The PDK used here is ASAP7 with modified .lib files: the timing, capacitance and power values were changed, while the .lef, .gds and wire RC files are unchanged. All results below are for the modified .lib, and differ from what the original PDK gives.

$ cat src/rtl/ysyx_22041405_wb_arbiter.sv
// ----------------------------------------------------------------------------
// ysyx_22041405_wb_arbiter
//
// Shares the single register-file write port between the EXU (ALU results)
// and the LSU (load data). The two sources are arbitrated round-robin. The
// winner goes through a one-stage registered write pipe that drives the
// regsfile write port. The regsfile port has no write enable, so an idle
// cycle is encoded as waddr = 0, because x0 writes are discarded anyway.
//
// A per-register busy scoreboard is also kept. A bit is set when an
// instruction issues with that destination and cleared when its write
// commits. The IDU uses issue_ready to stall on RAW/WAW hazards.
//
// Ports
//   clk          clock, all state updates on posedge
//   rst          synchronous reset, active-low
//   issue_valid  IDU presents an instruction for issue
//   issue_rd     destination register of the issuing instruction
//   issue_rs1    source register 1 of the issuing instruction
//   issue_rs2    source register 2 of the issuing instruction
//   issue_ready  1 = no hazard; the issue fires on valid & ready
//   exu_valid    EXU writeback request
//   exu_ready    EXU request accepted this cycle
//   exu_rd       EXU destination register
//   exu_wdata    EXU result
//   lsu_valid    LSU writeback request
//   lsu_ready    LSU request accepted this cycle
//   lsu_rd       LSU destination register
//   lsu_wdata    LSU load data
//   rf_waddr     regsfile write address (registered, 0 = idle)
//   rf_wdata     regsfile write data (registered)
// ----------------------------------------------------------------------------
module ysyx_22041405_wb_arbiter #(
    parameter int ADDR_WIDTH = 5,
    parameter int DATA_WIDTH = 32
) (
    input  logic                  clk,
    input  logic                  rst,
    input  logic                  issue_valid,
    input  logic [ADDR_WIDTH-1:0] issue_rd,
    input  logic [ADDR_WIDTH-1:0] issue_rs1,
    input  logic [ADDR_WIDTH-1:0] issue_rs2,
    output logic                  issue_ready,
    input  logic                  exu_valid,
    output logic                  exu_ready,
    input  logic [ADDR_WIDTH-1:0] exu_rd,
    input  logic [DATA_WIDTH-1:0] exu_wdata,
    input  logic                  lsu_valid,
    output logic                  lsu_ready,
    input  logic [ADDR_WIDTH-1:0] lsu_rd,
    input  logic [DATA_WIDTH-1:0] lsu_wdata,
    output logic [ADDR_WIDTH-1:0] rf_waddr,
    output logic [DATA_WIDTH-1:0] rf_wdata
);

    localparam int NREG = 1 << ADDR_WIDTH;

    logic                  grant_exu_s;
    logic                  grant_lsu_s;
    logic                  prio_exu_r;   // 1 = EXU wins when both request
    logic [NREG-1:0]       busy_r;
    logic [NREG-1:0]       busy_nxt_s;
    logic [ADDR_WIDTH-1:0] waddr_r;
    logic [DATA_WIDTH-1:0] wdata_r;
    logic                  issue_ready_s;
    logic                  issue_fire_s;

    // Round-robin grant; nothing is granted while reset is asserted.
    always_comb begin
        grant_exu_s = 1'b0;
        grant_lsu_s = 1'b0;
        if (!rst) begin
            grant_exu_s = 1'b0;
            grant_lsu_s = 1'b0;
        end else if (exu_valid && (!lsu_valid || prio_exu_r)) begin
            grant_exu_s = 1'b1;
        end else if (lsu_valid) begin
            grant_lsu_s = 1'b1;
        end else begin
            grant_exu_s = 1'b0;
            grant_lsu_s = 1'b0;
        end
    end

    // Hazard check against the current busy bits. A commit that is in flight
    // in this cycle does not bypass the check. busy_r[0] is always 0, so x0
    // operands never stall.
    always_comb begin
        issue_ready_s = rst & ~busy_r[issue_rs1] & ~busy_r[issue_rs2] & ~busy_r[issue_rd];
        issue_fire_s  = issue_valid & issue_ready_s;
    end

    // Scoreboard next state. The commit clear is applied first so that a
    // same-edge issue to the same rd (a new producer) wins.
    always_comb begin
        busy_nxt_s = busy_r;
        if (waddr_r != {ADDR_WIDTH{1'b0}}) begin
            busy_nxt_s[waddr_r] = 1'b0;
        end else begin
            busy_nxt_s = busy_r;
        end
        if (issue_fire_s && (issue_rd != {ADDR_WIDTH{1'b0}})) begin
            busy_nxt_s[issue_rd] = 1'b1;
        end else begin
            busy_nxt_s[0] = 1'b0;
        end
        busy_nxt_s[0] = 1'b0;
    end

    // Write pipe and round-robin pointer. A pipe entry pending at reset is
    // dropped.
    always_ff @(posedge clk) begin
        if (!rst) begin
            waddr_r    <= {ADDR_WIDTH{1'b0}};
            wdata_r    <= {DATA_WIDTH{1'b0}};
            prio_exu_r <= 1'b1;
        end else if (grant_exu_s) begin
            waddr_r    <= exu_rd;
            wdata_r    <= exu_wdata;
            prio_exu_r <= 1'b0;
        end else if (grant_lsu_s) begin
            waddr_r    <= lsu_rd;
            wdata_r    <= lsu_wdata;
            prio_exu_r <= 1'b1;
        end else begin
            waddr_r    <= {ADDR_WIDTH{1'b0}};
            wdata_r    <= {DATA_WIDTH{1'b0}};
            prio_exu_r <= prio_exu_r;
        end
    end

    // Busy scoreboard register.
    always_ff @(posedge clk) begin
        if (!rst) begin
            busy_r <= {NREG{1'b0}};
        end else begin
            busy_r <= busy_nxt_s;
        end
    end

    assign exu_ready   = grant_exu_s;
    assign lsu_ready   = grant_lsu_s;
    assign issue_ready = issue_ready_s;
    assign rf_waddr    = waddr_r;
    assign rf_wdata    = wdata_r;

endmodule

$ cat config.mk
export PLATFORM = asap7
export DESIGN_NAME = ysyx_22041405_wb_arbiter
export DESIGN_NICKNAME = d
export VERILOG_FILES = /design/src/rtl/ysyx_22041405_wb_arbiter.sv
export SDC_FILE = /design/constraint.sdc
export NUM_CORES = 1
export LEC_CHECK = 0
export ABC_AREA = 1
export BC_NLDM_LIB_FILES = /design/modified/asap7sc7p5t_AO_RVT_FF_nldm_211120.lib /design/modified/asap7sc7p5t_INVBUF_RVT_FF_nldm_220122.lib /design/modified/asap7sc7p5t_OA_RVT_FF_nldm_211120.lib /design/modified/asap7sc7p5t_SIMPLE_RVT_FF_nldm_211120.lib /design/modified/asap7sc7p5t_SEQ_RVT_FF_nldm_220123.lib
export BUFFER_PORTS_ARGS = -buffer_cell BUFx2_ASAP7_75t_R
export CAP_MARGIN = 0
export CORE_MARGIN = 1
export CORE_UTILIZATION = 54
export CORNER = BC
export CTS_CLUSTER_SIZE = 8
export DETAILED_ROUTE_END_ITERATION = 10
export PLACE_DENSITY = 0.92
export SLEW_MARGIN = 5
export SYNTH_ARGS = -nofsm -noshare
export SYNTH_HDL_FRONTEND = slang
export SYNTH_SLANG_ARGS = --single-unit
export TNS_END_PERCENT = 20
$ cat constraint.sdc
# times in ps, capacitances in fF
create_clock -name clk -period 200 [get_ports clk]
set_input_delay 40 -clock clk [delete_from_list [all_inputs] [get_ports clk]]
set_output_delay 40 -clock clk [all_outputs]
set_load 1 [all_outputs]
$ cat asap7_excerpts/config.mk
# Excerpt of asap7/config.mk
# The design's config.mk overrides what is set with ?=.
export DONT_USE_CELLS          = *x1p*_ASAP7* *xp*_ASAP7*
export DONT_USE_CELLS          += SDF* ICG*
export PLACE_DENSITY ?= 0.60
export MIN_ROUTING_LAYER       ?= M2
export MIN_CLK_ROUTING_LAYER   ?= M4
export MAX_ROUTING_LAYER       ?= M7
$ cat asap7_excerpts/tech.lef
# Excerpt of asap7/lef/asap7_tech_1x_201209.lef
LAYER M2
  TYPE ROUTING ;
  DIRECTION HORIZONTAL ;
  WIDTH 0.018 ;
  PITCH 0.045 0.036 ;
END M2
LAYER M3
  TYPE ROUTING ;
  DIRECTION VERTICAL ;
  PITCH 0.036 ;
  WIDTH 0.018 ;
END M3
LAYER M4
  TYPE ROUTING ;
  DIRECTION HORIZONTAL ;
  PITCH 0.048 ;
  WIDTH 0.024 ;
END M4
LAYER M5
  TYPE ROUTING ;
  DIRECTION VERTICAL ;
  PITCH 0.048 ;
  WIDTH 0.024 ;
END M5
LAYER M6
  TYPE ROUTING ;
  DIRECTION HORIZONTAL ;
  PITCH 0.064 ;
  WIDTH 0.032 ;
END M6
LAYER M7
  TYPE ROUTING ;
  DIRECTION VERTICAL ;
  PITCH 0.064 ;
  WIDTH 0.032 ;
  TYPE ROUTING ;
  DIRECTION VERTICAL ;
END M7
# Excerpt of asap7/lef/asap7sc7p5t_28_R_1x_220121a.lef
SITE asap7sc7p5t
  CLASS CORE ;
  SIZE 0.054 BY 0.270 ;
END asap7sc7p5t
$ cat asap7_excerpts/setRC.tcl
# Excerpt of asap7/setRC.tcl
# kohm/um and fF/um, for estimates until the routed wires are extracted.
set_layer_rc -layer M2 -resistance 4.62311E-02 -capacitance 1.84542E-01
set_layer_rc -layer M3 -resistance 3.63251E-02 -capacitance 1.53955E-01
set_layer_rc -layer M4 -resistance 2.03083E-02 -capacitance 1.89434E-01
set_layer_rc -layer M5 -resistance 1.93005E-02 -capacitance 1.71593E-01
set_layer_rc -layer M6 -resistance 1.18619E-02 -capacitance 1.76146E-01
set_layer_rc -layer M7 -resistance 1.25311E-02 -capacitance 1.47030E-01
set_wire_rc -signal -resistance 3.23151E-02 -capacitance 1.73323E-01
set_wire_rc -clock -resistance 5.13971E-02 -capacitance 1.44549E-01
$ cat asap7_excerpts/modified/cells.lib
/* modified .lib: these are not the original PDK's values */
/* An excerpt, not the whole library; the values are the modified ones that the flow read. It holds,
   for a selection of cell families, the type with the most instances after synthesis. Some cells of
   the worst setup path after layout are included. Some of that path's arcs have their delay table,
   with only the index points near the path's slews and loads. The other tables are samples, cut to
   their first index points. Units and nominal conditions, the same in each file, are given once.
   Other cells, attributes and tables are omitted. */
/* /design/modified/asap7sc7p5t_AO_RVT_FF_nldm_211120.lib (modified) */
library (asap7sc7p5t_AO_RVT_FF_nldm_211120) {
  delay_model : table_lookup;
  capacitive_load_unit (1,ff);
  leakage_power_unit : "1pW";
  time_unit : "1ps";
  voltage_unit : "1V";
  nom_voltage : 0.77;
  lu_table_template (delay_template_7x7_x1) {
    variable_1 : input_net_transition;
    variable_2 : total_output_net_capacitance;
  }
  cell (AO32x1_ASAP7_75t_R) {
    area : 0.11664;
    leakage_power () {
      value : 38.9037;
    }
    pin (Y) {
      direction : output;
      function : "(A1 * A2 * A3) + (B1 * B2)";
      timing () {
        related_pin : "A1";
        timing_sense : positive_unate;
        timing_type : combinational;
        cell_rise (delay_template_7x7_x1) {
          index_1 ("5, 10, 20");
          index_2 ("0.72, 1.44");
          values ( \
            "14.8108, 17.1745", \
            "16.0068, 18.3652", \
            "18.4111, 20.7655" \
          );
        }
      }
    }
    pin (A1) {
      direction : input;
      capacitance : 0.75051;
    }
    pin (A2) {
      direction : input;
      capacitance : 0.634145;
    }
    pin (A3) {
      direction : input;
      capacitance : 0.698555;
    }
    pin (B1) {
      direction : input;
      capacitance : 0.655977;
    }
    pin (B2) {
      direction : input;
      capacitance : 0.59817;
    }
  }
}
/* /design/modified/asap7sc7p5t_INVBUF_RVT_FF_nldm_220122.lib (modified) */
library (asap7sc7p5t_INVBUF_RVT_FF_nldm_211120) {
  lu_table_template (delay_template_7x7_x1) {
    variable_1 : input_net_transition;
    variable_2 : total_output_net_capacitance;
  }
  cell (BUFx2_ASAP7_75t_R) {
    area : 0.0729;
    leakage_power () {
      value : 69.5829;
    }
    pin (Y) {
      direction : output;
      function : "A";
      timing () {
        related_pin : "A";
        timing_sense : positive_unate;
        timing_type : combinational;
        cell_rise (delay_template_7x7_x1) {
          index_1 ("5, 10, 20");
          index_2 ("1.44, 2.88");
          values ( \
            "8.34145, 9.84477", \
            "9.34375, 10.8432", \
            "11.12, 12.6101" \
          );
        }
      }
    }
    pin (A) {
      direction : input;
      capacitance : 0.542419;
    }
  }
  cell (INVx1_ASAP7_75t_R) {
    area : 0.04374;
    leakage_power () {
      value : 29.6807;
    }
    pin (Y) {
      direction : output;
      function : "!A";
      timing () {
        related_pin : "A";
        timing_sense : negative_unate;
        timing_type : combinational;
        cell_fall (delay_template_7x7_x1) {
          index_1 ("20, 40, 80");
          index_2 ("2.88, 5.76, 11.52");
          values ( \
            "12.923, 19.1243, 30.9919", \
            "16.8249, 24.5249, 36.8162", \
            "21.6189, 32.0642, 47.7315" \
          );
        }
      }
    }
    pin (A) {
      direction : input;
      capacitance : 0.895668;
    }
  }
}
/* /design/modified/asap7sc7p5t_OA_RVT_FF_nldm_211120.lib (modified) */
library (asap7sc7p5t_OA_RVT_FF_nldm_211120) {
  lu_table_template (delay_template_7x7_x1) {
    variable_1 : input_net_transition;
    variable_2 : total_output_net_capacitance;
  }
  power_lut_template (power_template_7x7_x1) {
    variable_1 : input_transition_time;
    variable_2 : total_output_net_capacitance;
  }
  cell (OA21x2_ASAP7_75t_R) {
    area : 0.10206;
    leakage_power () {
      value : 86.4269;
    }
    pin (Y) {
      direction : output;
      function : "(A1 * B) + (A2 * B)";
      internal_power () {
        related_pin : "B";
        when : "(!A1 * A2)";
        rise_power (power_template_7x7_x1) {
          index_1 ("5, 10");
          index_2 ("1.44, 2.88, 5.76");
          values ( \
            "0.291852, 0.305358, 0.320409", \
            "0.283921, 0.296531, 0.312382" \
          );
        }
      }
    }
    pin (A1) {
      direction : input;
      capacitance : 0.834782;
    }
    pin (A2) {
      direction : input;
      capacitance : 0.875462;
    }
    pin (B) {
      direction : input;
      capacitance : 0.859033;
    }
  }
  cell (OAI21x1_ASAP7_75t_R) {
    area : 0.11664;
    pin (Y) {
      direction : output;
      function : "(!A1 * !A2) + (!B)";
      timing () {
        related_pin : "A1";
        timing_sense : negative_unate;
        timing_type : combinational;
        cell_rise (delay_template_7x7_x1) {
          index_1 ("5, 10, 20");
          index_2 ("0.72, 1.44");
          values ( \
            "4.57446, 5.72402", \
            "5.47771, 6.60924", \
            "6.98514, 8.3847" \
          );
        }
      }
    }
    pin (A1) {
      direction : input;
      capacitance : 1.67293;
    }
    pin (A2) {
      direction : input;
      capacitance : 1.45654;
    }
    pin (B) {
      direction : input;
      capacitance : 1.8615;
    }
  }
}
/* /design/modified/asap7sc7p5t_SIMPLE_RVT_FF_nldm_211120.lib (modified) */
library (asap7sc7p5t_SIMPLE_RVT_FF_nldm_250407) {
  lu_table_template (delay_template_7x7) {
    variable_1 : input_net_transition;
    variable_2 : total_output_net_capacitance;
  }
  power_lut_template (power_template_7x7) {
    variable_1 : input_transition_time;
    variable_2 : total_output_net_capacitance;
  }
  cell (AND3x1_ASAP7_75t_R) {
    area : 0.08748;
    cell_leakage_power : 47.7169;
    leakage_power () {
      value : 47.7169;
    }
    pin (Y) {
      direction : output;
      function : "(A * B * C)";
      timing () {
        related_pin : "B";
        timing_sense : positive_unate;
        timing_type : combinational;
        cell_rise (delay_template_7x7) {
          index_1 ("5, 10");
          index_2 ("1.44, 2.88");
          values ( \
            "11.2387, 13.819", \
            "11.783, 14.366" \
          );
        }
      }
      internal_power () {
        related_pin : "C";
        rise_power (power_template_7x7) {
          index_1 ("5, 10");
          index_2 ("0.72, 1.44");
          values ( \
            "0.456277, 0.468668", \
            "0.442823, 0.455081" \
          );
        }
      }
    }
    pin (A) {
      direction : input;
      capacitance : 0.744787;
    }
    pin (B) {
      direction : input;
      capacitance : 0.69819;
    }
    pin (C) {
      direction : input;
      capacitance : 0.735775;
    }
  }
  cell (NAND2x1_ASAP7_75t_R) {
    area : 0.08748;
    cell_leakage_power : 48.9253;
    leakage_power () {
      value : 48.9253;
    }
    pin (Y) {
      direction : output;
      function : "(!A) + (!B)";
      timing () {
        related_pin : "B";
        timing_sense : negative_unate;
        timing_type : combinational;
        cell_rise (delay_template_7x7) {
          index_1 ("10, 20");
          index_2 ("0.72, 1.44");
          values ( \
            "4.60428, 5.85067", \
            "5.92726, 7.5756" \
          );
        }
      }
    }
    pin (A) {
      direction : input;
      capacitance : 1.52136;
    }
    pin (B) {
      direction : input;
      capacitance : 1.52358;
    }
  }
  cell (NOR2x1_ASAP7_75t_R) {
    area : 0.08748;
    cell_leakage_power : 29.3587;
    leakage_power () {
      value : 29.3587;
    }
    pin (Y) {
      direction : output;
      function : "(!A * !B)";
      timing () {
        related_pin : "A";
        timing_sense : negative_unate;
        timing_type : combinational;
        cell_rise (delay_template_7x7) {
          index_1 ("5, 10, 20");
          index_2 ("0.72, 1.44, 2.88");
          values ( \
            "7.00172, 8.95111, 12.7639", \
            "8.25938, 10.271, 14.1028", \
            "9.87965, 12.278, 16.5358" \
          );
        }
      }
    }
    pin (A) {
      direction : input;
      capacitance : 1.49253;
    }
    pin (B) {
      direction : input;
      capacitance : 1.51274;
    }
  }
  cell (OR3x1_ASAP7_75t_R) {
    area : 0.08748;
    cell_leakage_power : 62.6138;
    leakage_power () {
      value : 62.6138;
    }
    pin (Y) {
      direction : output;
      function : "(A) + (B) + (C)";
      timing () {
        related_pin : "A";
        timing_sense : positive_unate;
        timing_type : combinational;
        cell_rise (delay_template_7x7) {
          index_1 ("5, 10");
          index_2 ("0.72, 1.44");
          values ( \
            "10.5847, 12.7901", \
            "12.0757, 14.2839" \
          );
        }
      }
    }
    pin (A) {
      direction : input;
      capacitance : 0.875951;
    }
    pin (B) {
      direction : input;
      capacitance : 0.821671;
    }
    pin (C) {
      direction : input;
      capacitance : 0.865999;
    }
  }
}
/* /design/modified/asap7sc7p5t_SEQ_RVT_FF_nldm_220123.lib (modified) */
library (asap7sc7p5t_SEQ_RVT_FF_nldm_220123) {
  lu_table_template (delay_template_7x7) {
    variable_1 : input_net_transition;
    variable_2 : total_output_net_capacitance;
  }
  power_lut_template (passive_power_template_7x1) {
    variable_1 : input_transition_time;
  }
  cell (DFFHQNx1_ASAP7_75t_R) {
    area : 0.2916;
    leakage_power () {
      value : 90.4188;
    }
    pin (QN) {
      direction : output;
      function : "IQN";
      timing () {
        related_pin : "CLK";
        timing_sense : non_unate;
        timing_type : rising_edge;
        cell_rise (delay_template_7x7) {
          index_1 ("5, 10, 20");
          index_2 ("1.44, 2.88, 5.76");
          values ( \
            "35.9736, 41.2569, 50.1", \
            "37.4607, 42.75, 51.613", \
            "39.9883, 45.2706, 54.1151" \
          );
        }
      }
    }
    pin (CLK) {
      direction : input;
      capacitance : 0.558551;
      internal_power () {
        when : "(!D * !QN)";
        fall_power (passive_power_template_7x1) {
          index_1 ("5, 10, 20");
          values ( \
            "0.927021, 0.919538, 0.912879" \
          );
        }
      }
    }
    pin (D) {
      direction : input;
      capacitance : 0.664844;
    }
    ff (IQN,IQNN) {
      clocked_on : "CLK";
      next_state : "!D";
    }
  }
}
The following results are with the modified .lib, not the original.
The excerpt's cells in the synthesized netlist
instances and area
  cell              count  total area (um2)
  INVx1             83     3.630
  OA21x2            73     7.450
  DFFHQNx1          69     20.120
  AND3x1            63     5.511
  NAND2x1           42     3.674
  AO32x1            37     4.316
  OAI21x1           35     4.082
  BUFx2             24     1.750
  OR3x1             8      0.700
  NOR2x1            1      0.087
  other types (14)  102    11.824
  total             537    63.146

Slew, load and delay along the final worst setup path
With extracted wires. A load is pins plus wire; the timer also models wire resistance, so a delay can differ from the table's value at that load.

launch
  kind = register -> output
  clock arrival at the launching flip-flop = 29.7 ps

arc by arc
  cell      pins     edge in and out  wire delay to the input (ps)  input slew (ps)  fanout  load capacitance (fF)  arc delay (ps)
  DFFHQNx1  CLK->QN  rise->rise       0.0                           11.8             2       2.49                   41.7
  INVx1     A->Y     rise->fall       0.2                           23.1             2       3.39                   14.5
  NAND2x1   B->Y     fall->rise       0.3                           19.8             1       1.16                   6.8
  AND3x1    B->Y     rise->rise       0.1                           8.8              1       1.88                   12.3
  OAI22x1   B1->Y    rise->fall       0.3                           9.5              1       0.75                   5.1
  AND2x2    A->Y     fall->fall       0.1                           6.3              1       1.69                   9.0
  OAI21x1   A1->Y    fall->rise       0.1                           4.6              1       0.88                   4.8
  AND3x2    B->Y     rise->rise       0.1                           6.6              3       3.52                   14.0
  AND2x2    A->Y     rise->rise       1.1                           10.8             1       0.56                   8.3
  BUFx2     A->Y     rise->rise       0.0                           3.4              1       1.20                   7.7

at the end point
  data arrival time = 156.3 ps
  required time = 160.0 ps
  slack = 3.7 ps

The following results are with the modified .lib, not the original.
==> metrics.cfg <==
[outcome]
status = finished, final reports clean

[synth]
ys_seq_area_frac = 0.319
syn_area_um2 = 63.1
ys_ff_latch = 69
synth_cell_types = 24
netlist.area_leader.share = 0.319
synth.avg_cell_area_um2 = 0.118
netlist_instances = 537
synth_top_area_cell = DFFHQNx1
synth.area.top_cells = DFFHQNx1 32%, OA21x2 12%, AND3x1 8.7%, AO32x1 6.8%, OAI21x1 6.5%
syn_nets = 631
yosys_warnings = 1

[detailed_routing]
top_layer = M5
viasPerCell = 7.37
firstDrtPassIters = 4
drc = 0
initialDrtViolationCount = 104
wl_m4_um = 321
wl_m3_um = 794
via_count = 5682
routed_wl_um = 1690
wl_per_cell_um = 2.19
routedLengthm2_um = 509
ant_nets = 0

[place]
post_dp_cell_area_um2 = 72.5
io_buffers = 133
post-dp-hpwl_um = 1290
gp_congestion = 0.689

[flow_run]
cap_violations = 0

[critical_path]
cp_max_fo = 3
reg2reg_slack_ps = 36
reg2reg_depth = 10
end_kind = primary output
cp-start-kind = flop
cp_data_arrival_time_ps = 156
cp_data_required_time_ps = 160
worstReg2RegStart = busy_r[3]
r2r-end = busy_r[30]
path_class = reg -> out

[power_and_ir_drop]
irDropWorstVdd_mv = 7.11
switching_share = 0.242
p_leak_nw = 37.7
power.share.clock = 0.347
p_per_area_nw_per_um2 = 20800
comb_power_share = 0.214
seqPwrFrac = 0.439
internal_power_mw = 1.22
p_switching_mw = 0.389

[floorplan]
start_util = 0.558
placementRows = 39
die_x_um = 12.8
core_um2 = 113
io_pins = 134
dieArea_um2 = 164
die_h_um = 12.8

[clock_tree]
clk_path_buf_depth = 2
clkTransAtPathRegs_ps = 12
cts_inserted_buffers = 9
cts_root_buf = BUFx4
cts_tree = done
numClockSinks = 69
insertion_delay_ps = 30
htreeDepth = 3

[sta]
fin_crit_ps = 196
fin_tns_setup_ps = 0
setup_violations = 0
hold_viol_final = 0
drv_slew = 0
holdWs_ps = 17.0
finalCritPeriodShare = 0.982
fmax_mhz = 5090
skew_ps = 2.15
relSlewSlack = 0.667
worst_pin_slew_ps = 107

[cells_and_area]
nets = 782
final_area_um2 = 77.5
layout_commonest_cell = BUFx2
mostFrequentLayoutCells = 133 x BUFx2, 77 x INVx1, 73 x OA21x2
num_antenna_cells = 0
nFillCells = 511
syn_to_final_growth_pct = 22.7
drive_above_1_share = 0.457

[min_path]
hold_class = in -> reg
hold_start = exu_wdata[24]
hold_depth = 2
min_to = rf_wdata[24]

[global_route]
grt_max_degree = 70
grt_use_total = 0.122
grt_pass1_vias = 5215
grt_pass1_wl_um = 2550
grt_overflow_total = 0

-- layout make-up --
class                      instances  area (um^2)  share of cell area
multi-input combinational        340         34.7               0.447
inverter                          87         4.14              0.0535
sequential                        69         20.3               0.261
tap                               78         2.27              0.0294
clock buffer                      14         1.90              0.0245
timing repair buffer             181         14.1               0.182
clock inverter                     2        0.117             0.00151
-- synth_stat cells --
library cell  number
AND2x2            22
AND3x1            63
AND3x2             1
AND3x4             1
AND4x1            31
AO21x1             6
AO32x1            37
BUFx12f            3
BUFx2             24
BUFx3              4
BUFx4f             1
BUFx6f             9
DFFHQNx1          69
INVx1             83
INVx2              1
INVx3              1
INVx8              2
NAND2x1           42
NAND2x2            4
NOR2x1             1
OA21x2            73
OAI21x1           35
OAI22x1           16
OR3x1              8
-- critical path, cell delays in order (launching register included) --
cell and delay (ps):
DFFHQNx1 42, INVx1 15, NAND2x1 7, AND3x1 12, OAI22x1 5, AND2x2 9
OAI21x1 5, AND3x2 14, AND2x2 8, BUFx2 8
-- sequential cells by signal (all words and copies together), names as in the netlist --
register / count
prio_exu_r: 1
rf_waddr: 5
rf_wdata: 32
busy_r: 31
-- worst max path at each step --
stage	start	endpoint	slack, ps
5_1_grt	busy_r[3]	issue_ready	-0.4
3_3_place_gp	issue_rd[0]	issue_ready	13
4_1_cts	busy_r[25]	issue_ready	0.2
6_report	busy_r[3]	issue_ready	4
3_5_place_dp	issue_rd[0]	issue_ready	12
2_1_floorplan	issue_rs1[1]	issue_ready	28
-- routing by layer --
metal	up-vias	global-route usage
M4	67	0.0806
M5	0	0.0409
M6	0	0
M2	2855	0.239
M7	-	0
M1	2180	-
M3	580	0.237
-- logic make-up (layout without fill, tap and decap cells) --
group                  count (synthesis)  count (layout)  share of synthesized area
AND/OR/NAND/NOR                      173             173                      0.253
buffers and inverters                128             284                      0.133
AO/OA/AOI/OAI                        167             167                      0.296
flip-flops                            69              69                      0.319
-- power by group through the flow --
| stage | combinational, mW | clock (mW) | sequential [mW] |
|---|---|---|---|
| floorplan | 0.254 | 0 | 0.725 |
| global placement | 0.334 | 0 | 0.726 |
| finish | 0.345 | 0.559 | 0.707 |
| CTS | 0.340 | 0.558 | 0.708 |
| global route | 0.354 | 0.575 | 0.707 |
| detailed placement | 0.338 | 0 | 0.726 |
-- per-stage QoR --
step	total power, mW	worst slack (ps)	utilization	instances
finish	1.61	3.69	0.685	771
floorplan	0.979	27.8	-	537
global placement	1.06	12.9	0.641	724
global route	1.64	-0.406	0.685	771
CTS	1.61	0.153	0.667	749
detailed placement	1.06	11.7	0.641	724
-- what timing repair did --
action,4_1_cts,5_1_grt
setup endpoints to repair,1,1
hold buffers,0,0
setup buffers,9,22
gates resized for setup,10,5
Note: power is estimated with default switching activity, not from simulation.
